===== config.mk =====
export PLATFORM = ihp-sg13g2
export DESIGN_NAME = mul_operand_sequencer
export DESIGN_NICKNAME = d
export VERILOG_FILES = /design/src/rtl/mul_pkg.sv /design/src/rtl/sync_fifo.sv /design/src/rtl/mul_operand_sequencer.sv
export SDC_FILE = /design/constraint.sdc
export NUM_CORES = 1
export LEC_CHECK = 0
export BUFFER_PORTS_ARGS = -buffer_cell sg13g2_buf_2
export CAP_MARGIN = 15
export CORE_ASPECT_RATIO = 1.75
export CORE_MARGIN = 22
export CORE_UTILIZATION = 40
export DETAILED_ROUTE_END_ITERATION = 10
export SLEW_MARGIN = 5
export SYNTH_ARGS = -nofsm -noshare
export SYNTH_HDL_FRONTEND = slang
export SYNTH_SLANG_ARGS = --single-unit

===== constraint.sdc =====
create_clock -name clk -period 2.1 [get_ports clk]
set_input_delay 0.42 -clock clk [delete_from_list [all_inputs] [get_ports clk]]
set_output_delay 0.42 -clock clk [all_outputs]
set_load 0.01 [all_outputs]

===== src/rtl/mul_pkg.sv =====
`default_nettype none
// ============================================================================
// Module   : mul_pkg
// Purpose  : Shared types for the repeated-addition multiplier operand
//            sequencer: sequencer states, operand-pair layout, default width.
// Revision : 1.0  initial release
// ============================================================================
package mul_pkg;

  // Default operand width; matches the multiplier data_in bus.
  localparam int MUL_DATA_W = 16;

  // Job sequencing states.
  typedef enum logic [2:0] {
    IDLE   = 3'd0,
    START  = 3'd1,
    LOAD_A = 3'd2,
    LOAD_B = 3'd3,
    WAIT   = 3'd4,
    DONE   = 3'd5,
    ABORT  = 3'd6
  } mul_state_e;

  // One queued job at the default width: multiplicand a, count operand b.
  typedef struct packed {
    logic [MUL_DATA_W-1:0] a;
    logic [MUL_DATA_W-1:0] b;
  } mul_pair_t;

endpackage
`default_nettype wire


===== src/rtl/sync_fifo.sv =====
`default_nettype none
// ============================================================================
// Module   : sync_fifo
// Purpose  : Single-clock FIFO with wrap-bit pointers and a registered head.
//            Pushes while full and pops while empty are ignored.
// Revision : 1.0  initial release
// ============================================================================
module sync_fifo #(
  parameter int WIDTH = 32,
  parameter int DEPTH = 4
) (
  input  logic             clk,
  input  logic             rst,
  input  logic             push,
  input  logic [WIDTH-1:0] wr_data,
  input  logic             pop,
  output logic [WIDTH-1:0] rd_data,
  output logic             full,
  output logic             empty
);

  localparam int AW = $clog2(DEPTH);
  localparam logic [AW:0] C_PTR_ONE = {{AW{1'b0}}, 1'b1};

  logic [AW:0]      wr_ptr_q, wr_ptr_d;
  logic [AW:0]      rd_ptr_q, rd_ptr_d;
  logic [WIDTH-1:0] mem_q [DEPTH];
  logic             push_ok;
  logic             pop_ok;

  // Full when the wrap bits differ but the index bits coincide.
  assign full    = (wr_ptr_q[AW] != rd_ptr_q[AW]) &&
                   (wr_ptr_q[AW-1:0] == rd_ptr_q[AW-1:0]);
  assign empty   = (wr_ptr_q == rd_ptr_q);
  assign push_ok = push && !full;
  assign pop_ok  = pop && !empty;
  assign rd_data = mem_q[rd_ptr_q[AW-1:0]];

  // Pointer advance for accepted push/pop.
  always_comb begin
    wr_ptr_d = wr_ptr_q;
    rd_ptr_d = rd_ptr_q;
    if (push_ok) wr_ptr_d = wr_ptr_q + C_PTR_ONE;
    if (pop_ok)  rd_ptr_d = rd_ptr_q + C_PTR_ONE;
  end

  // Pointer registers; reset empties the FIFO.
  always_ff @(posedge clk or posedge rst) begin
    if (rst) begin
      wr_ptr_q <= '0;
      rd_ptr_q <= '0;
    end else begin
      wr_ptr_q <= wr_ptr_d;
      rd_ptr_q <= rd_ptr_d;
    end
  end

  // Storage array; contents are don't-care until written, so no reset.
  always_ff @(posedge clk) begin
    if (push_ok) mem_q[wr_ptr_q[AW-1:0]] <= wr_data;
  end

endmodule
`default_nettype wire


===== src/rtl/mul_operand_sequencer.sv =====
`default_nettype none
// ============================================================================
// Module   : mul_operand_sequencer
// Purpose  : Buffers operand pairs and plays them into the repeated-addition
//            multiplier as start, A, B on a shared bus, then waits for the
//            done edge (or a timeout) before retiring the job.
// Revision : 1.0  initial release
// ============================================================================
module mul_operand_sequencer
  import mul_pkg::*;
#(
  parameter int DATA_W  = MUL_DATA_W,
  parameter int DEPTH   = 4,
  parameter int TIMEOUT = 1024
) (
  input  logic              clk,
  input  logic              rst,
  input  logic              in_valid,
  output logic              in_ready,
  input  logic [DATA_W-1:0] in_a,
  input  logic [DATA_W-1:0] in_b,
  output logic [DATA_W-1:0] mul_data,
  output logic              mul_start,
  input  logic              mul_done,
  output logic              busy,
  output logic [15:0]       jobs_done,
  output logic              timeout_err
);

  localparam int PAIR_W = 2 * DATA_W;
  localparam int CNT_W  = $clog2(TIMEOUT) + 1;
  localparam logic [CNT_W-1:0] C_TMO_LAST = CNT_W'(TIMEOUT - 1);
  localparam logic [CNT_W-1:0] C_CNT_ONE  = CNT_W'(1);

  typedef struct packed {
    logic [DATA_W-1:0] a;
    logic [DATA_W-1:0] b;
  } pair_t;

  mul_state_e        state_q, state_d;
  logic [CNT_W-1:0]  tmo_cnt_q, tmo_cnt_d;
  logic              done_q, done_d;
  logic              mul_start_q, mul_start_d;
  logic [DATA_W-1:0] mul_data_q, mul_data_d;
  logic [15:0]       jobs_done_q, jobs_done_d;
  logic              timeout_err_q, timeout_err_d;

  logic              fifo_push;
  logic              fifo_pop;
  logic              fifo_full;
  logic              fifo_empty;
  logic [PAIR_W-1:0] fifo_wr_data;
  logic [PAIR_W-1:0] fifo_rd_data;
  pair_t             wr_pair;
  pair_t             head;
  logic              done_rise;

  assign wr_pair      = '{a: in_a, b: in_b};
  assign fifo_wr_data = wr_pair;
  assign head         = pair_t'(fifo_rd_data);
  assign fifo_push    = in_valid && !fifo_full;
  assign done_rise    = mul_done && !done_q;

  sync_fifo #(
    .WIDTH (PAIR_W),
    .DEPTH (DEPTH)
  ) u_fifo (
    .clk     (clk),
    .rst     (rst),
    .push    (fifo_push),
    .wr_data (fifo_wr_data),
    .pop     (fifo_pop),
    .rd_data (fifo_rd_data),
    .full    (fifo_full),
    .empty   (fifo_empty)
  );

  // Job sequencing; the head entry stays in the FIFO until the job retires.
  // The timeout counter holds the number of cycles since START was entered,
  // so START seeds it with one.
  always_comb begin
    state_d   = state_q;
    tmo_cnt_d = tmo_cnt_q;
    fifo_pop  = 1'b0;
    case (state_q)
      IDLE: begin
        if (!fifo_empty) state_d = START;
      end
      START: begin
        tmo_cnt_d = C_CNT_ONE;
        state_d   = LOAD_A;
      end
      LOAD_A: begin
        tmo_cnt_d = tmo_cnt_q + C_CNT_ONE;
        state_d   = LOAD_B;
      end
      LOAD_B: begin
        tmo_cnt_d = tmo_cnt_q + C_CNT_ONE;
        state_d   = WAIT;
      end
      WAIT: begin
        // A done edge wins over a timeout landing on the same cycle.
        if (done_rise) begin
          state_d = DONE;
        end else if (tmo_cnt_q >= C_TMO_LAST) begin
          state_d = ABORT;
        end else begin
          tmo_cnt_d = tmo_cnt_q + C_CNT_ONE;
        end
      end
      DONE: begin
        fifo_pop = 1'b1;
        state_d  = IDLE;
      end
      ABORT: begin
        fifo_pop = 1'b1;
        state_d  = IDLE;
      end
      default: state_d = IDLE;
    endcase
  end

  // Bus outputs are decoded from the next state so the registered values
  // line up with the state they belong to.
  always_comb begin
    done_d        = mul_done;
    mul_start_d   = (state_d == START);
    mul_data_d    = '0;
    jobs_done_d   = jobs_done_q;
    timeout_err_d = timeout_err_q;
    case (state_d)
      LOAD_A:      mul_data_d = head.a;
      LOAD_B, WAIT: mul_data_d = head.b;
      default:     mul_data_d = '0;
    endcase
    if (state_q == DONE)  jobs_done_d   = jobs_done_q + 16'd1;
    if (state_q == ABORT) timeout_err_d = 1'b1;
  end

  // State and output registers; reset abandons any job in flight.
  always_ff @(posedge clk or posedge rst) begin
    if (rst) begin
      state_q       <= IDLE;
      tmo_cnt_q     <= '0;
      done_q        <= 1'b0;
      mul_start_q   <= 1'b0;
      mul_data_q    <= '0;
      jobs_done_q   <= '0;
      timeout_err_q <= 1'b0;
    end else begin
      state_q       <= state_d;
      tmo_cnt_q     <= tmo_cnt_d;
      done_q        <= done_d;
      mul_start_q   <= mul_start_d;
      mul_data_q    <= mul_data_d;
      jobs_done_q   <= jobs_done_d;
      timeout_err_q <= timeout_err_d;
    end
  end

  assign in_ready    = !fifo_full;
  assign busy        = (state_q != IDLE);
  assign mul_start   = mul_start_q;
  assign mul_data    = mul_data_q;
  assign jobs_done   = jobs_done_q;
  assign timeout_err = timeout_err_q;

endmodule
`default_nettype wire


===== ihp-sg13g2_excerpts/config.mk =====
# Excerpt of ihp-sg13g2/config.mk
# A value set with ?= is a default, which the design's own settings replace.
export DONT_USE_CELLS += \
sg13g2_lgcp_1 \
sg13g2_sighold \
sg13g2_slgcp_1 \
sg13g2_dfrbp_2
export CORE_MARGIN ?= 17.5
export PLACE_DENSITY ?= 0.65
export MIN_ROUTING_LAYER    ?= Metal2
export MAX_ROUTING_LAYER    ?= Metal5

===== ihp-sg13g2_excerpts/tech.lef =====
# Excerpt of ihp-sg13g2/lef/sg13g2_tech.lef
LAYER Metal2
  TYPE ROUTING ;
  DIRECTION VERTICAL ;
  PITCH 0.48 ;
  WIDTH 0.20 ;
END Metal2
LAYER Metal3
  TYPE ROUTING ;
  DIRECTION HORIZONTAL ;
  PITCH 0.42 ;
  WIDTH 0.20 ;
END Metal3
LAYER Metal4
  TYPE ROUTING ;
  DIRECTION VERTICAL ;
  PITCH 0.48 ;
  WIDTH 0.20 ;
END Metal4
LAYER Metal5
  TYPE ROUTING ;
  DIRECTION HORIZONTAL ;
  PITCH 0.42 ;
  WIDTH 0.20 ;
END Metal5
# Excerpt of ihp-sg13g2/lef/sg13g2_stdcell.lef
SITE CoreSite
  CLASS CORE ;
  SIZE 0.48 BY 3.78 ;
END CoreSite

===== ihp-sg13g2_excerpts/setRC.tcl =====
# Excerpt of ihp-sg13g2/setRC.tcl
# Resistance in kohm and capacitance in pF, per um of wire. Final timing uses extracted values instead.
set_layer_rc -layer Metal2 -resistance 2.53519E-03 -capacitance 1.69121E-04
set_layer_rc -layer Metal3 -resistance 1.54329E-03 -capacitance 1.82832E-04
set_layer_rc -layer Metal4 -resistance 6.31424E-04 -capacitance 1.66454E-04
set_layer_rc -layer Metal5 -resistance 6.84051E-04 -capacitance 8.57431E-05
set_wire_rc -signal -resistance 2.07259E-03 -capacitance 1.73072E-04
set_wire_rc -clock -resistance 2.48603E-03 -capacitance 1.44812E-04

===== ihp-sg13g2_excerpts/cells.lib =====
/* An excerpt, not the whole library; the values are those that the flow read. It holds, for a
   selection of cell families, the type with the most instances after synthesis of the first run.
   Some cells of the worst setup path after layout of the first run are included. Delay tables are
   given for some arcs of that path, cut to the rows and columns near its slews and loads. Of an
   arc's conditions, only those that set its delay on the path are kept. Other cells, attributes and
   tables are omitted. */
/* ihp-sg13g2/lib/sg13g2_stdcell_typ_1p20V_25C.lib */
library (sg13g2_stdcell_typ_1p20V_25C) {
  delay_model : table_lookup;
  capacitive_load_unit (1,pf);
  leakage_power_unit : "1pW";
  time_unit : "1ns";
  voltage_unit : "1V";
  nom_temperature : 25;
  nom_voltage : 1.2;
  operating_conditions (sg13g2_stdcell_typ_1p20V_25C) {
    process : 1;
    temperature : 25;
    voltage : 1.2;
  }
  lu_table_template (TIMING_DELAY_7x7ds1) {
    variable_1 : input_net_transition;
    variable_2 : total_output_net_capacitance;
  }
  cell (sg13g2_buf_4) {
    area : 14.5152;
    pin (X) {
      direction : "output";
      function : "A";
      max_capacitance : 1.2;
      timing () {
        related_pin : "A";
        timing_sense : positive_unate;
        timing_type : combinational;
        cell_fall (TIMING_DELAY_7x7ds1) {
          index_1 ("0.0186, 0.0966, 0.174, 0.3294, 0.6408");
          index_2 ("0.001, 0.0936");
          values ( \
            "0.0624446, 0.126646", \
            "0.0998451, 0.165055", \
            "0.124525, 0.191821", \
            "0.159644, 0.231784", \
            "0.206049, 0.287523" \
          );
        }
      }
    }
    pin (A) {
      direction : "input";
      capacitance : 0.00370215;
    }
  }
  cell (sg13g2_dfrbpq_1) {
    area : 48.9888;
    cell_leakage_power : 510.516;
    pin (Q) {
      direction : "output";
      function : "IQ";
      max_capacitance : 0.3;
      timing () {
        related_pin : "CLK";
        timing_sense : non_unate;
        timing_type : rising_edge;
        cell_rise (TIMING_DELAY_7x7ds1) {
          index_1 ("0.0186, 0.0966, 0.174");
          index_2 ("0.039, 0.0648");
          values ( \
            "0.264872, 0.336742", \
            "0.303134, 0.374646", \
            "0.328671, 0.400172" \
          );
        }
      }
    }
    pin (CLK) {
      direction : "input";
      capacitance : 0.00276968;
    }
    pin (D) {
      direction : "input";
      capacitance : 0.00141962;
    }
    pin (RESET_B) {
      direction : "input";
      capacitance : 0.00508666;
    }
    ff (IQ,IQN) {
      clear : "RESET_B'";
      clocked_on : "CLK";
      next_state : "D";
    }
  }
  cell (sg13g2_inv_1) {
    area : 5.4432;
    cell_leakage_power : 63.0032;
    pin (Y) {
      direction : "output";
      function : "!(A)";
      max_capacitance : 0.3;
    }
    pin (A) {
      direction : "input";
      capacitance : 0.00286745;
    }
  }
  cell (sg13g2_mux2_1) {
    area : 18.144;
    cell_leakage_power : 246.339;
    pin (X) {
      direction : "output";
      function : "(!S*A0)+(S*A1)";
      max_capacitance : 0.3;
      timing () {
        related_pin : "S";
        timing_sense : negative_unate;
        timing_type : combinational;
        when : "(A0 * !A1)";
        cell_rise (TIMING_DELAY_7x7ds1) {
          index_1 ("0.0186, 0.0966, 0.174");
          index_2 ("0.001, 0.0234, 0.039");
          values ( \
            "0.115562, 0.184804, 0.228487", \
            "0.148863, 0.218209, 0.261906", \
            "0.169573, 0.238893, 0.282511" \
          );
        }
      }
    }
    pin (A0) {
      direction : "input";
      capacitance : 0.00278055;
    }
    pin (A1) {
      direction : "input";
      capacitance : 0.00288461;
    }
    pin (S) {
      direction : "input";
      capacitance : 0.00505031;
    }
  }
  cell (sg13g2_nand3_1) {
    area : 9.072;
    pin (Y) {
      direction : "output";
      function : "!(A*B*C)";
      max_capacitance : 0.3;
      timing () {
        related_pin : "C";
        timing_sense : negative_unate;
        timing_type : combinational;
        cell_rise (TIMING_DELAY_7x7ds1) {
          index_1 ("0.0186, 0.0966");
          index_2 ("0.001, 0.0234");
          values ( \
            "0.0313866, 0.0958941", \
            "0.0617536, 0.139592" \
          );
        }
      }
    }
    pin (A) {
      direction : "input";
      capacitance : 0.00287977;
    }
    pin (B) {
      direction : "input";
      capacitance : 0.00300949;
    }
    pin (C) {
      direction : "input";
      capacitance : 0.00297917;
    }
  }
  cell (sg13g2_nand4_1) {
    area : 10.8864;
    pin (Y) {
      direction : "output";
      function : "!(A*B*C*D)";
      max_capacitance : 0.3;
      timing () {
        related_pin : "D";
        timing_sense : negative_unate;
        timing_type : combinational;
        cell_fall (TIMING_DELAY_7x7ds1) {
          index_1 ("0.0186, 0.0966, 0.174");
          index_2 ("0.039, 0.0648");
          values ( \
            "0.383439, 0.585524", \
            "0.412895, 0.615797", \
            "0.436884, 0.639755" \
          );
        }
      }
    }
    pin (A) {
      direction : "input";
      capacitance : 0.00287103;
    }
    pin (B) {
      direction : "input";
      capacitance : 0.00301034;
    }
    pin (C) {
      direction : "input";
      capacitance : 0.00302907;
    }
    pin (D) {
      direction : "input";
      capacitance : 0.00299934;
    }
  }
  cell (sg13g2_xnor2_1) {
    area : 14.5152;
    pin (Y) {
      direction : "output";
      function : "!(A^B)";
      max_capacitance : 0.3;
      timing () {
        related_pin : "B";
        timing_sense : non_unate;
        timing_type : combinational;
        cell_fall (TIMING_DELAY_7x7ds1) {
          index_1 ("0.0966, 0.174, 0.3294");
          index_2 ("0.001, 0.0234, 0.039");
          values ( \
            "0.0675306, 0.173567, 0.238452", \
            "0.0833229, 0.204682, 0.272579", \
            "0.103702, 0.256029, 0.332223" \
          );
        }
      }
    }
    pin (A) {
      direction : "input";
      capacitance : 0.00562179;
    }
    pin (B) {
      direction : "input";
      capacitance : 0.00508831;
    }
  }
}

# ---- The excerpt's cells in the synthesized netlist of the first run
# cell_type count total_area_um2
set synth_cells_by_type {}
lappend synth_cells_by_type {dfrbpq_1 183 8965.0}
lappend synth_cells_by_type {mux2_1 132 2395.0}
lappend synth_cells_by_type {inv_1 24 130.6}
lappend synth_cells_by_type {xnor2_1 20 290.3}
lappend synth_cells_by_type {nand3_1 13 117.9}
lappend synth_cells_by_type {nand4_1 9 98.0}
lappend synth_cells_by_type {buf_4 6 87.1}
lappend synth_cells_by_type {{types not in the excerpt (24)} 177 2762.6}
lappend synth_cells_by_type {{all cells} 564 14846.5}

# ---- Slew, load and delay along the final worst setup path of the first run
# Loads are pin plus wire capacitance. Wire resistance can move a delay away from a plain table lookup.
dict set report layout_launch {
  path_kind {register to register}
  launch_clock_arrival_ns 0.3655
}
# cell_type arc edges wire_delay_in_ns input_transition_ns load_pF arc_delay_ns
set layout_arcs {}
lappend layout_arcs {dfrbpq_1 CLK->Q rise->rise 0.0000 0.0257 0.0542 0.3103}
lappend layout_arcs {xnor2_1 B->Y rise->fall 0.0001 0.2238 0.0075 0.1277}
lappend layout_arcs {nand3_1 C->Y fall->rise 0.0000 0.0744 0.0218 0.1216}
lappend layout_arcs {nand4_1 D->Y rise->fall 0.0002 0.1109 0.0459 0.4710}
lappend layout_arcs {buf_4 A->X fall->fall 0.0007 0.5164 0.0607 0.2364}
lappend layout_arcs {buf_4 A->X fall->fall 0.0024 0.0758 0.0605 0.1308}
lappend layout_arcs {mux2_1 S->X fall->rise 0.0015 0.0610 0.0048 0.1455}
dict set report layout_capture {
  t_arrival_ns 1.9137
  required_ns 2.3476
  path_slack_ns 0.4339
}

==> flow_summary_export.csv, run 1 <==
group,metric,value,unit
global_routing,grt_overflow,0,
placed_design,io_buffers,71,
synthesis,syn_area,14800,um^2
critical_path,critPathRequiredTime,2.35,ns
floorplanning,die_area,56700,um^2
synthesis,synth_area_leaders,"dfrbpq_1 60%, mux2_1 16%, mux4_1 8.2%",
timing,fmax,600,MHz
floorplanning,start_util,0.403,
route,routed_wl,25500,um
cts,cts_made_buffers,49,
synthesis,yosys_warnings,1,
hold_path,min_path_type,"in -> reg",
timing,finalHoldViolCount,0,
global_routing,grt_usage,0.0621,
final_layout,fin_nets,859,
global_routing,grt_util_metal4,0,
cts,cts_resized,0,
route,post_drt_wl_per_cell,30.7,um
timing,period_minus_slack,1.67,ns
route,antenna_left,0,
floorplanning,die_w,190,um
placed_design,gp_congestion,0.520,
synthesis,ys_types,31,
global_routing,grt_max_degree,17,
synthesis,synth_area_leader_cell,"dfrbpq_1",
global_routing,grt_use_metal3,0.0909,
floorplanning,boundaryPins,72,
critical_path,critical_path.endpoint,"u_fifo.mem_q[2][27]",
timing,slew-limit-headroom,0.794,
final_layout,antennaDiodeCount,0,
timing,finalMaxSlewViolations,0,
critical_path,start_kind,"register",
final_layout,layout_commonest_cell,"dfrbpq_1",
critical_path,worst_r2r_endpoint,"u_fifo.mem_q[2][27]",
route,via_count,4921,
floorplanning,row_count,67,
timing,drv_fanout,1,
global_routing,grt_pass1_vias,5434,
cts,cts.sink_count,183,
cts,cts_root_buffer,"buf_8",
global_routing,grt_use_metal2,0.166,
cts,clkTransAtPathRegs,0.03,ns
cts,clock_path_buffers,3,
route,drt_iter0_markers,256,
route,post-route-drc-count,0,
timing,setup_ws,0.434,ns
power_and_ir_drop,worst_ir_drop_vdd,0.0167,V
critical_path,reg2reg_slack,0.43,ns
power_and_ir_drop,leakage,1.31,uW
critical_path,crit_start,"u_fifo.rd_ptr_q[0]",
floorplanning,fp.dieH,299,um
cts,hold_buffers,0,
global_routing,globalRoute.busiestLayer,"Metal2",
placed_design,pre_cts_slack,0.289,ns
run_status,violations,"fanout limit",
cts,cts_setup_buffers,0,
synthesis,yosysSeqAreaShare,0.604,
global_routing,grt_pass1_wl,39700,um
route,viasPerCell,5.93,
run_status,outcome,"finished with violations",
critical_path,end_kind,"register",
final_layout,final_layout_size_suffix_gt1_frac,0.164,
timing,tightest_slew,0.516,ns
cts,cts.htree.levels,5,
critical_path,crit_type,"reg -> reg",
synthesis,yosysTopAreaCellShare,0.604,
synthesis,syn_inst,564,
critical_path,path_max_fanout,8,
final_layout,synthToLayoutAreaGrowth,20.5,%
timing,rsz0062_at_grt,"no",
timing,hold_ws,0.145,ns
critical_path,arrival,1.91,ns
placed_design,hpwl,19200,um
timing,setup_viol,0,
floorplanning,tap_cells,0,
final_layout,layout_common_cells,"183 x dfrbpq_1, 132 x mux2_1, 128 x tiehi",
critical_path,rr_worst_depth,6,
timing,fin_skew,0.00499,ns
synthesis,ys_seq_elements,183,
timing,fin_tns_setup,0,ns
global_routing,antenna_found_initial,0,
floorplanning,core_region_area,36800,um^2
run,maxCapViolations,0,
power_and_ir_drop,pwr_density_cell,797,nW/um^2
timing,post-route-period-util,0.793,
route,dr.pass1.iters,4,
synthesis,syn_area_per_cell,26.3,um^2
cts,cts_tree,"built",
critical_path,rr_startpoint,"u_fifo.rd_ptr_q[0]",
cts,worstSkewPairLatency,0.37,ns
## worst min path at each step
stage,from,endpoint,slack [ns],cells after the start
6_report,mul_done,done_q,0.14,1
5_1_grt,mul_done,done_q,0.11,1
4_1_cts,mul_done,done_q,0.13,1
3_5_place_dp,timeout_err,timeout_err,0.28,1
3_3_place_gp,jobs_done[15],jobs_done[15],0.27,1
2_1_floorplan,u_fifo.rd_ptr_q[2],u_fifo.rd_ptr_q[2],0.27,1
## cell type report
cell class                 instances  area [um^2]
fill                            2032        18900
sequential                       183         8960
multi-input combinational        313         5210
clock buffer                      49         1500
timing repair buffer             124         1100
tie                              128          929
inverter                          24          131
clock inverter                     9         49.0
## per-layer routing
layer	share of wire	vias up	wire length [um]
Metal1	-	2607	-
Metal3	0.41	53	10600
Metal4	0.011	2	290
Metal2	0.57	2259	14600
Metal5	0.00035	-	9
## cells by family (layout without fill, tap and decap cells)
group	Yosys count	after routing	synth area share
buf+inv	67	206	0.0447
compound gates	40	40	0.0282
simple gates	82	82	0.0529
flops	183	183	0.604
mux	164	164	0.243
xor+xnor	27	27	0.0264
other cells	1	128	0.000489
## Yosys cell counts
| cell | count |
|---|---|
| a21o_1 | 3 |
| a21oi_1 | 8 |
| a221oi_1 | 2 |
| a22oi_1 | 19 |
| and2_1 | 4 |
| and3_1 | 5 |
| and4_1 | 2 |
| buf_1 | 11 |
| buf_2 | 17 |
| buf_4 | 6 |
| buf_8 | 9 |
| dfrbpq_1 | 183 |
| inv_1 | 24 |
| mux2_1 | 132 |
| mux4_1 | 32 |
| nand2_1 | 17 |
| nand2b_1 | 3 |
| nand2b_2 | 1 |
| nand3_1 | 13 |
| nand3b_1 | 4 |
| nand4_1 | 9 |
| nor2_1 | 11 |
| nor2b_1 | 5 |
| nor3_2 | 2 |
| o21ai_1 | 8 |
| or2_1 | 3 |
| or3_1 | 2 |
| or4_1 | 1 |
| tiehi | 1 |
| xnor2_1 | 20 |
| xor2_1 | 7 |
## through the flow
step	total power, uW	instance area, um^2	utilization	cells
after floorplan	10100	15800	-	691
after global placement	10900	16300	0.444	772
after detailed placement	11000	16300	0.444	772
after CTS	14400	17900	0.486	830
after global routing	14900	17900	0.486	830
final	14300	17900	0.486	830
## power by group
group          switching, uW  internal [uW]
combinational           1380           2100
clock                   1090           2270
sequential               576           6850
## worst max-delay path, stage by stage, from the launching register on
cell      delay [ns]
dfrbpq_1        0.31
xnor2_1         0.13
nand3_1         0.12
nand4_1         0.47
buf_4           0.24
buf_4           0.13
mux2_1          0.15
## flip-flops by register name, indices dropped and copies added (netlist names)
name / flops
jobs_done: 16
done_q: 1
state_q: 3
tmo_cnt_q: 11
mul_start: 1
u_fifo.mem_q: 128
mul_data: 16
u_fifo.wr_ptr_q: 3
u_fifo.rd_ptr_q: 3
timeout_err: 1
Note: power is estimated with default switching activity, not from simulation.
==> run 2, diff against run 1 <==
Clock period 2.1 ns to 1.4 ns, I/O delays scaled along.
==> run 2 against run 1 <==
Net effect:
- the run still ends with fanout limit unresolved
- flip-flop and latch count is the same
- clock skew grew 0.0014 ns
- first-iteration DRC count shrank 3.1%
- worst setup slack lost 0.41 ns
- critical path type is now in -> reg
==> flow_summary_export.csv, run 2 (same netlist as run 1, synthesis figures left out) <==
group,metric,value,unit
critical_path,arrival,1.63,ns
floorplanning,core_region_area,36800,um^2
final_layout,fillCellCount,1999,
route,drt_iter0_markers,248,
final_layout,final_util,0.494,
hold_path,hold_start,"in_b[15]",
timing,tightest_slew,0.315,ns
placed_design,gp_congestion,0.505,
global_routing,antenna_found_initial,0,
route,routed_wl,25800,um
critical_path,start_kind,"input pin",
floorplanning,die_w,190,um
timing,fin_tns_setup,0,ns
critical_path,rr_worst_depth,6,
cts,clock_path_buffers,3,
timing,finalHoldViolCount,0,
timing,fmax,727,MHz
power_and_ir_drop,worst_ir_drop_vdd,0.0129,V
route,dr.pass1.iters,4,
critical_path,worst_r2r_endpoint,"mul_data[3]",
timing,post-route-period-util,0.983,
route,post_drt_wl_per_cell,30.5,um
placed_design,io_buffers,71,
timing,slew-limit-headroom,0.875,
power_and_ir_drop,comb_power_share,0.258,
final_layout,synthToLayoutAreaGrowth,22.4,%
critical_path,reg2reg_slack,0.08,ns
cts,cts_tree,"built",
critical_path,path_max_fanout,7,
timing,finalMaxSlewViolations,0,
timing,hold_ws,0.116,ns
global_routing,grt_usage,0.0625,
route,post-route-drc-count,0,
final_layout,stdcell_area,18200,um^2
cts,cts_made_buffers,49,
route,via_count,5046,
critical_path,rr_startpoint,"u_fifo.rd_ptr_q[1]",
critical_path,crit_type,"in -> reg",
power_and_ir_drop,leakage,1.30,uW
global_routing,grt_max_degree,17,
cts,cts.sink_count,183,
power_and_ir_drop,intPower,17000,uW
final_layout,antennaDiodeCount,0,
final_layout,fin_nets,876,
power_and_ir_drop,pwr_density_cell,1200,nW/um^2
global_routing,grt_pass1_vias,5513,
run_status,violations,"fanout limit",
placed_design,placed_area,16600,um^2
cts,cts_root_buffer,"buf_8",
run_status,outcome,"finished with violations",
timing,rsz0062_at_grt,"no",
timing,fin_skew,0.00644,ns
route,viasPerCell,5.96,
critical_path,end_kind,"register",
final_layout,largest_reg_flops,128,
final_layout,layout_commonest_cell,"dfrbpq_1",
hold_path,min_path_type,"in -> reg",
cts,clkTransAtPathRegs,0.03,ns
power_and_ir_drop,power_switching,4720,uW
global_routing,grt_pass1_wl,39800,um
timing,setup_viol,0,
power_and_ir_drop,p_total,21700,uW
final_layout,final_layout_size_suffix_gt1_frac,0.190,
power_and_ir_drop,power_frac_seq,0.509,
hold_path,whs_path_depth,2,
timing,drv_fanout,1,
final_layout,layout_common_cells,"183 x dfrbpq_1, 132 x mux2_1, 128 x tiehi",
floorplanning,fp.dieH,299,um
placed_design,hpwl,19500,um
global_routing,grt_overflow,0,
cts,cts.htree.levels,5,
hold_path,hold_end,"u_fifo.mem_q[3][15]",
floorplanning,start_util,0.403,
power_and_ir_drop,clock_power_share,0.233,
route,antenna_left,0,
critical_path,critPathRequiredTime,1.66,ns
floorplanning,row_count,67,
floorplanning,tap_cells,0,
floorplanning,boundaryPins,72,
timing,period_minus_slack,1.38,ns
run,maxCapViolations,0,
cts,worstSkewPairLatency,0.37,ns
power_and_ir_drop,switching_share,0.217,
floorplanning,die_area,56700,um^2
## run 2: cell types whose count changed in the layout (fill, tap and decap cells not counted), moves of 4 or more
| cell | delta |
|---|---|
| buf_1 | -8 |
| buf_2 | +14 |
| buf_4 | +4 |
| buf_8 | +6 |
## run 2: critical path, stage by stage
cell	delay [ns]
dlygate4sd3_1	0.36
buf_2	0.08
nor2b_1	0.10
or4_1	0.21
o21ai_1	0.17
buf_2	0.16
nand3_1	0.12
mux2_1	0.16
## run 2: power groups by stage
stage          combinational, uW  clock [uW]  sequential, uW
6_report                    5610        5070           11100
5_1_grt                     6060        5340           11200
4_1_cts                     5640        5130           11100
3_5_place_dp                5590           0           11200
3_3_place_gp                5520           0           11000
2_1_floorplan               4340           0           10800
## run 2: what timing repair did
item / 4_1_cts / 5_1_grt
setup buffers: 1 / 1
gates cloned: 0 / 0
hold buffers: 1 / 0
hold endpoints to repair: 1 / 0
gates resized for setup: 2 / 5
setup endpoints to repair: 2 / 6
pin swaps: 1 / 2
## run 2: worst max path at each step
stage	start	endpoint	cells after the start
2_1_floorplan	state_q[1]	tmo_cnt_q[5]	8
3_3_place_gp	u_fifo.rd_ptr_q[0]	mul_data[4]	5
3_5_place_dp	mul_done	tmo_cnt_q[2]	7
4_1_cts	state_q[1]	busy	4
5_1_grt	mul_done	tmo_cnt_q[6]	8
6_report	mul_done	tmo_cnt_q[6]	8
## run 2: per-layer routing
layer	vias to the layer above	global-route usage	wire length, um
Metal4	2	0	210
Metal3	44	0.0889	10500
Metal5	-	0	2
Metal2	2361	0.171	15100
Metal1	2639	-	-
## run 2: final cells by class
class | count | area (um^2) | share of cell area
Sequential cell | 183 | 8960 | 0.493
Multi-Input combinational cell | 313 | 5210 | 0.287
Clock inverter | 9 | 49.0 | 0.00269
Timing Repair Buffer | 141 | 1390 | 0.0764
Inverter | 24 | 132 | 0.00729
Clock buffer | 49 | 1500 | 0.0827
Tie cell | 128 | 929 | 0.0511
## run 2: metrics by stage
step,setup slack [ns],std cells
after global routing,0.00160,847
after CTS,0.0207,846
final,0.0240,847
after detailed placement,0.0519,786
after global placement,0.0636,786
after floorplan,0.169,691
==> run 3, diff against run 2 <==
Settings changed: CORE_UTILIZATION 40 to 54, CTS_BUF_LIST set to sg13g2_buf_8, PLACE_DENSITY set to 0.79.
==> run 3 against run 2 <==
Net effect:
- final cell count increased by 0.24%
- first-iteration DRC count decreased by 12%
- critical path depth decreased by 4
- critical endpoint is now busy
- global-route usage increased by 1.5 points
- register-to-register slack about the same
- non-clock buffer count increased by 2
- the run still ends with fanout limit unresolved
- via count increased by 0.69%
==> flow_summary_export.csv, run 3 (same netlist as run 1, synthesis figures left out) <==
group,metric,value,unit
run_status,outcome,"finished with violations",
run_status,violations,"fanout limit",
global_routing,antenna_found_initial,0,
global_routing,grt_overflow,0,
power_and_ir_drop,comb_power_share,0.264,
cts,cts.htree.levels,5,
timing,tightest_slew,0.426,ns
final_layout,final_layout_size_suffix_gt1_frac,0.181,
timing,post-route-period-util,0.945,
route,wl_metal3,10300,um
run,maxCapViolations,0,
route,via_count,5081,
cts,worstSkewPairLatency,0.31,ns
floorplanning,die_area,44600,um^2
route,wl_metal4,481,um
timing,period_minus_slack,1.32,ns
floorplanning,fp.dieH,263,um
route,antenna_left,0,
timing,setup_ws,0.0769,ns
final_layout,antennaDiodeCount,0,
cts,hold_buffers,0,
power_and_ir_drop,p_total,20700,uW
placed_design,io_buffers,71,
floorplanning,start_util,0.552,
floorplanning,tap_cells,0,
timing,hold_ws,0.0739,ns
cts,cts.sink_count,183,
global_routing,grt_pass1_vias,5515,
critical_path,crit_type,"reg -> out",
floorplanning,boundaryPins,72,
floorplanning,core_region_area,26900,um^2
timing,drv_fanout,1,
timing,rsz0062_at_grt,"no",
placed_design,pre_cts_slack,-0.0106,ns
final_layout,synthToLayoutAreaGrowth,19.5,%
timing,finalMaxSlewViolations,0,
route,post_drt_wl_per_cell,29.5,um
global_routing,grt_usage,0.0770,
placed_design,hpwl,19000,um
critical_path,start_kind,"register",
route,post-route-drc-count,0,
final_layout,final_util,0.660,
power_and_ir_drop,clock_power_share,0.197,
floorplanning,die_w,169,um
final_layout,fin_nets,878,
route,viasPerCell,5.98,
cts,cts_tree,"built",
power_and_ir_drop,switching_share,0.219,
cts,cts_root_buffer,"buf_8",
timing,finalHoldViolCount,0,
critical_path,critPathRequiredTime,1.12,ns
floorplanning,row_count,57,
final_layout,largest_reg_flops,128,
power_and_ir_drop,intPower,16100,uW
route,dr.pass1.iters,4,
critical_path,path_max_fanout,8,
power_and_ir_drop,worst_ir_drop_vdd,0.0158,V
route,wl_metal2,14300,um
route,drt_iter0_markers,219,
timing,slew-limit-headroom,0.830,
hold_path,min_path_type,"in -> reg",
route,routed_wl,25000,um
placed_design,gp_congestion,0.512,
cts,clkTransAtPathRegs,0.03,ns
power_and_ir_drop,power_switching,4520,uW
power_and_ir_drop,pwr_density_cell,1160,nW/um^2
global_routing,grt_max_degree,17,
power_and_ir_drop,power_frac_seq,0.539,
final_layout,fillCellCount,1177,
power_and_ir_drop,leakage,0.708,uW
critical_path,arrival,1.04,ns
timing,fmax,756,MHz
cts,clock_path_buffers,3,
final_layout,layout_commonest_cell,"dfrbpq_1",
global_routing,grt_pass1_wl,39100,um
timing,setup_viol,0,
timing,fin_skew,0.00761,ns
final_layout,layout_common_cells,"182 x dfrbpq_1, 132 x mux2_1, 128 x tiehi",
critical_path,end_kind,"output port",
cts,cts_made_buffers,49,
==> run 3: worst max-delay path, cell delays in order (launching register included) <==
cell,delay [ns]
dfrbpq_1,0.18
buf_1,0.15
buf_2,0.15
or3_1,0.17
buf_2,0.09
==> run 3: metrics by stage <==
step	instances	area, um^2	setup TNS [ns]
2_1_floorplan	691	15800	0
3_3_place_gp	789	16500	0
3_5_place_dp	789	16500	-0.0160
4_1_cts	847	17700	0
5_1_grt	849	17700	0
6_report	849	17700	0
==> run 3: area by class of cell <==
class | count | area [um^2] | area share
flip-flops and latches | 183 | 8970 | 0.505
multi-input cells | 313 | 5210 | 0.294
repair buffers | 143 | 1300 | 0.0733
clock buffers | 49 | 1160 | 0.0651
tie cells | 128 | 929 | 0.0523
inverters | 24 | 132 | 0.00746
clock inverters | 9 | 49.0 | 0.00276
==> run 3: power by group through the flow <==
stage,clock network [uW],registers (uW),logic [uW]
final,4070,11100,5440
after floorplan,0,10800,4340
after global routing,4310,11300,5880
after global placement,0,11100,5260
after CTS,4110,11200,5460
after detailed placement,0,11200,5410
==> run 3: routing by layer <==
metal / share of wire / track usage / vias up
Metal1: - / - / 2638
Metal2: 0.57 / 0.206 / 2345
Metal3: 0.41 / 0.112 / 96
Metal4: 0.019 / 0.000807 / 2
Metal5: 0.00028 / 0 / -
==> run 3: worst paths after layout <==
path | start | end | slack (ns) | depth (start not counted)
worst max-delay path | state_q[1] | busy | 0.08 | 4
worst min-delay path | mul_done | done_q | 0.07 | 1
worst max register to register | u_fifo.rd_ptr_q[0] | mul_data[10] | 0.09 | 5
worst min register to register | timeout_err | timeout_err | 0.28 | 1
max in group asynchronous | rst | mul_data[0] | 0.76 | 4
min in group asynchronous | rst | jobs_done[0] | 0.25 | 2
==> run 3: repair_timing <==
| item | 4_1_cts | 5_1_grt |
|---|---|---|
| pin swaps | 0 | 3 |
| resized for setup | 2 | 6 |
| endpoints found under the setup margin | 4 | 66 |
| gates cloned | 0 | 0 |
| setup buffers | 0 | 2 |
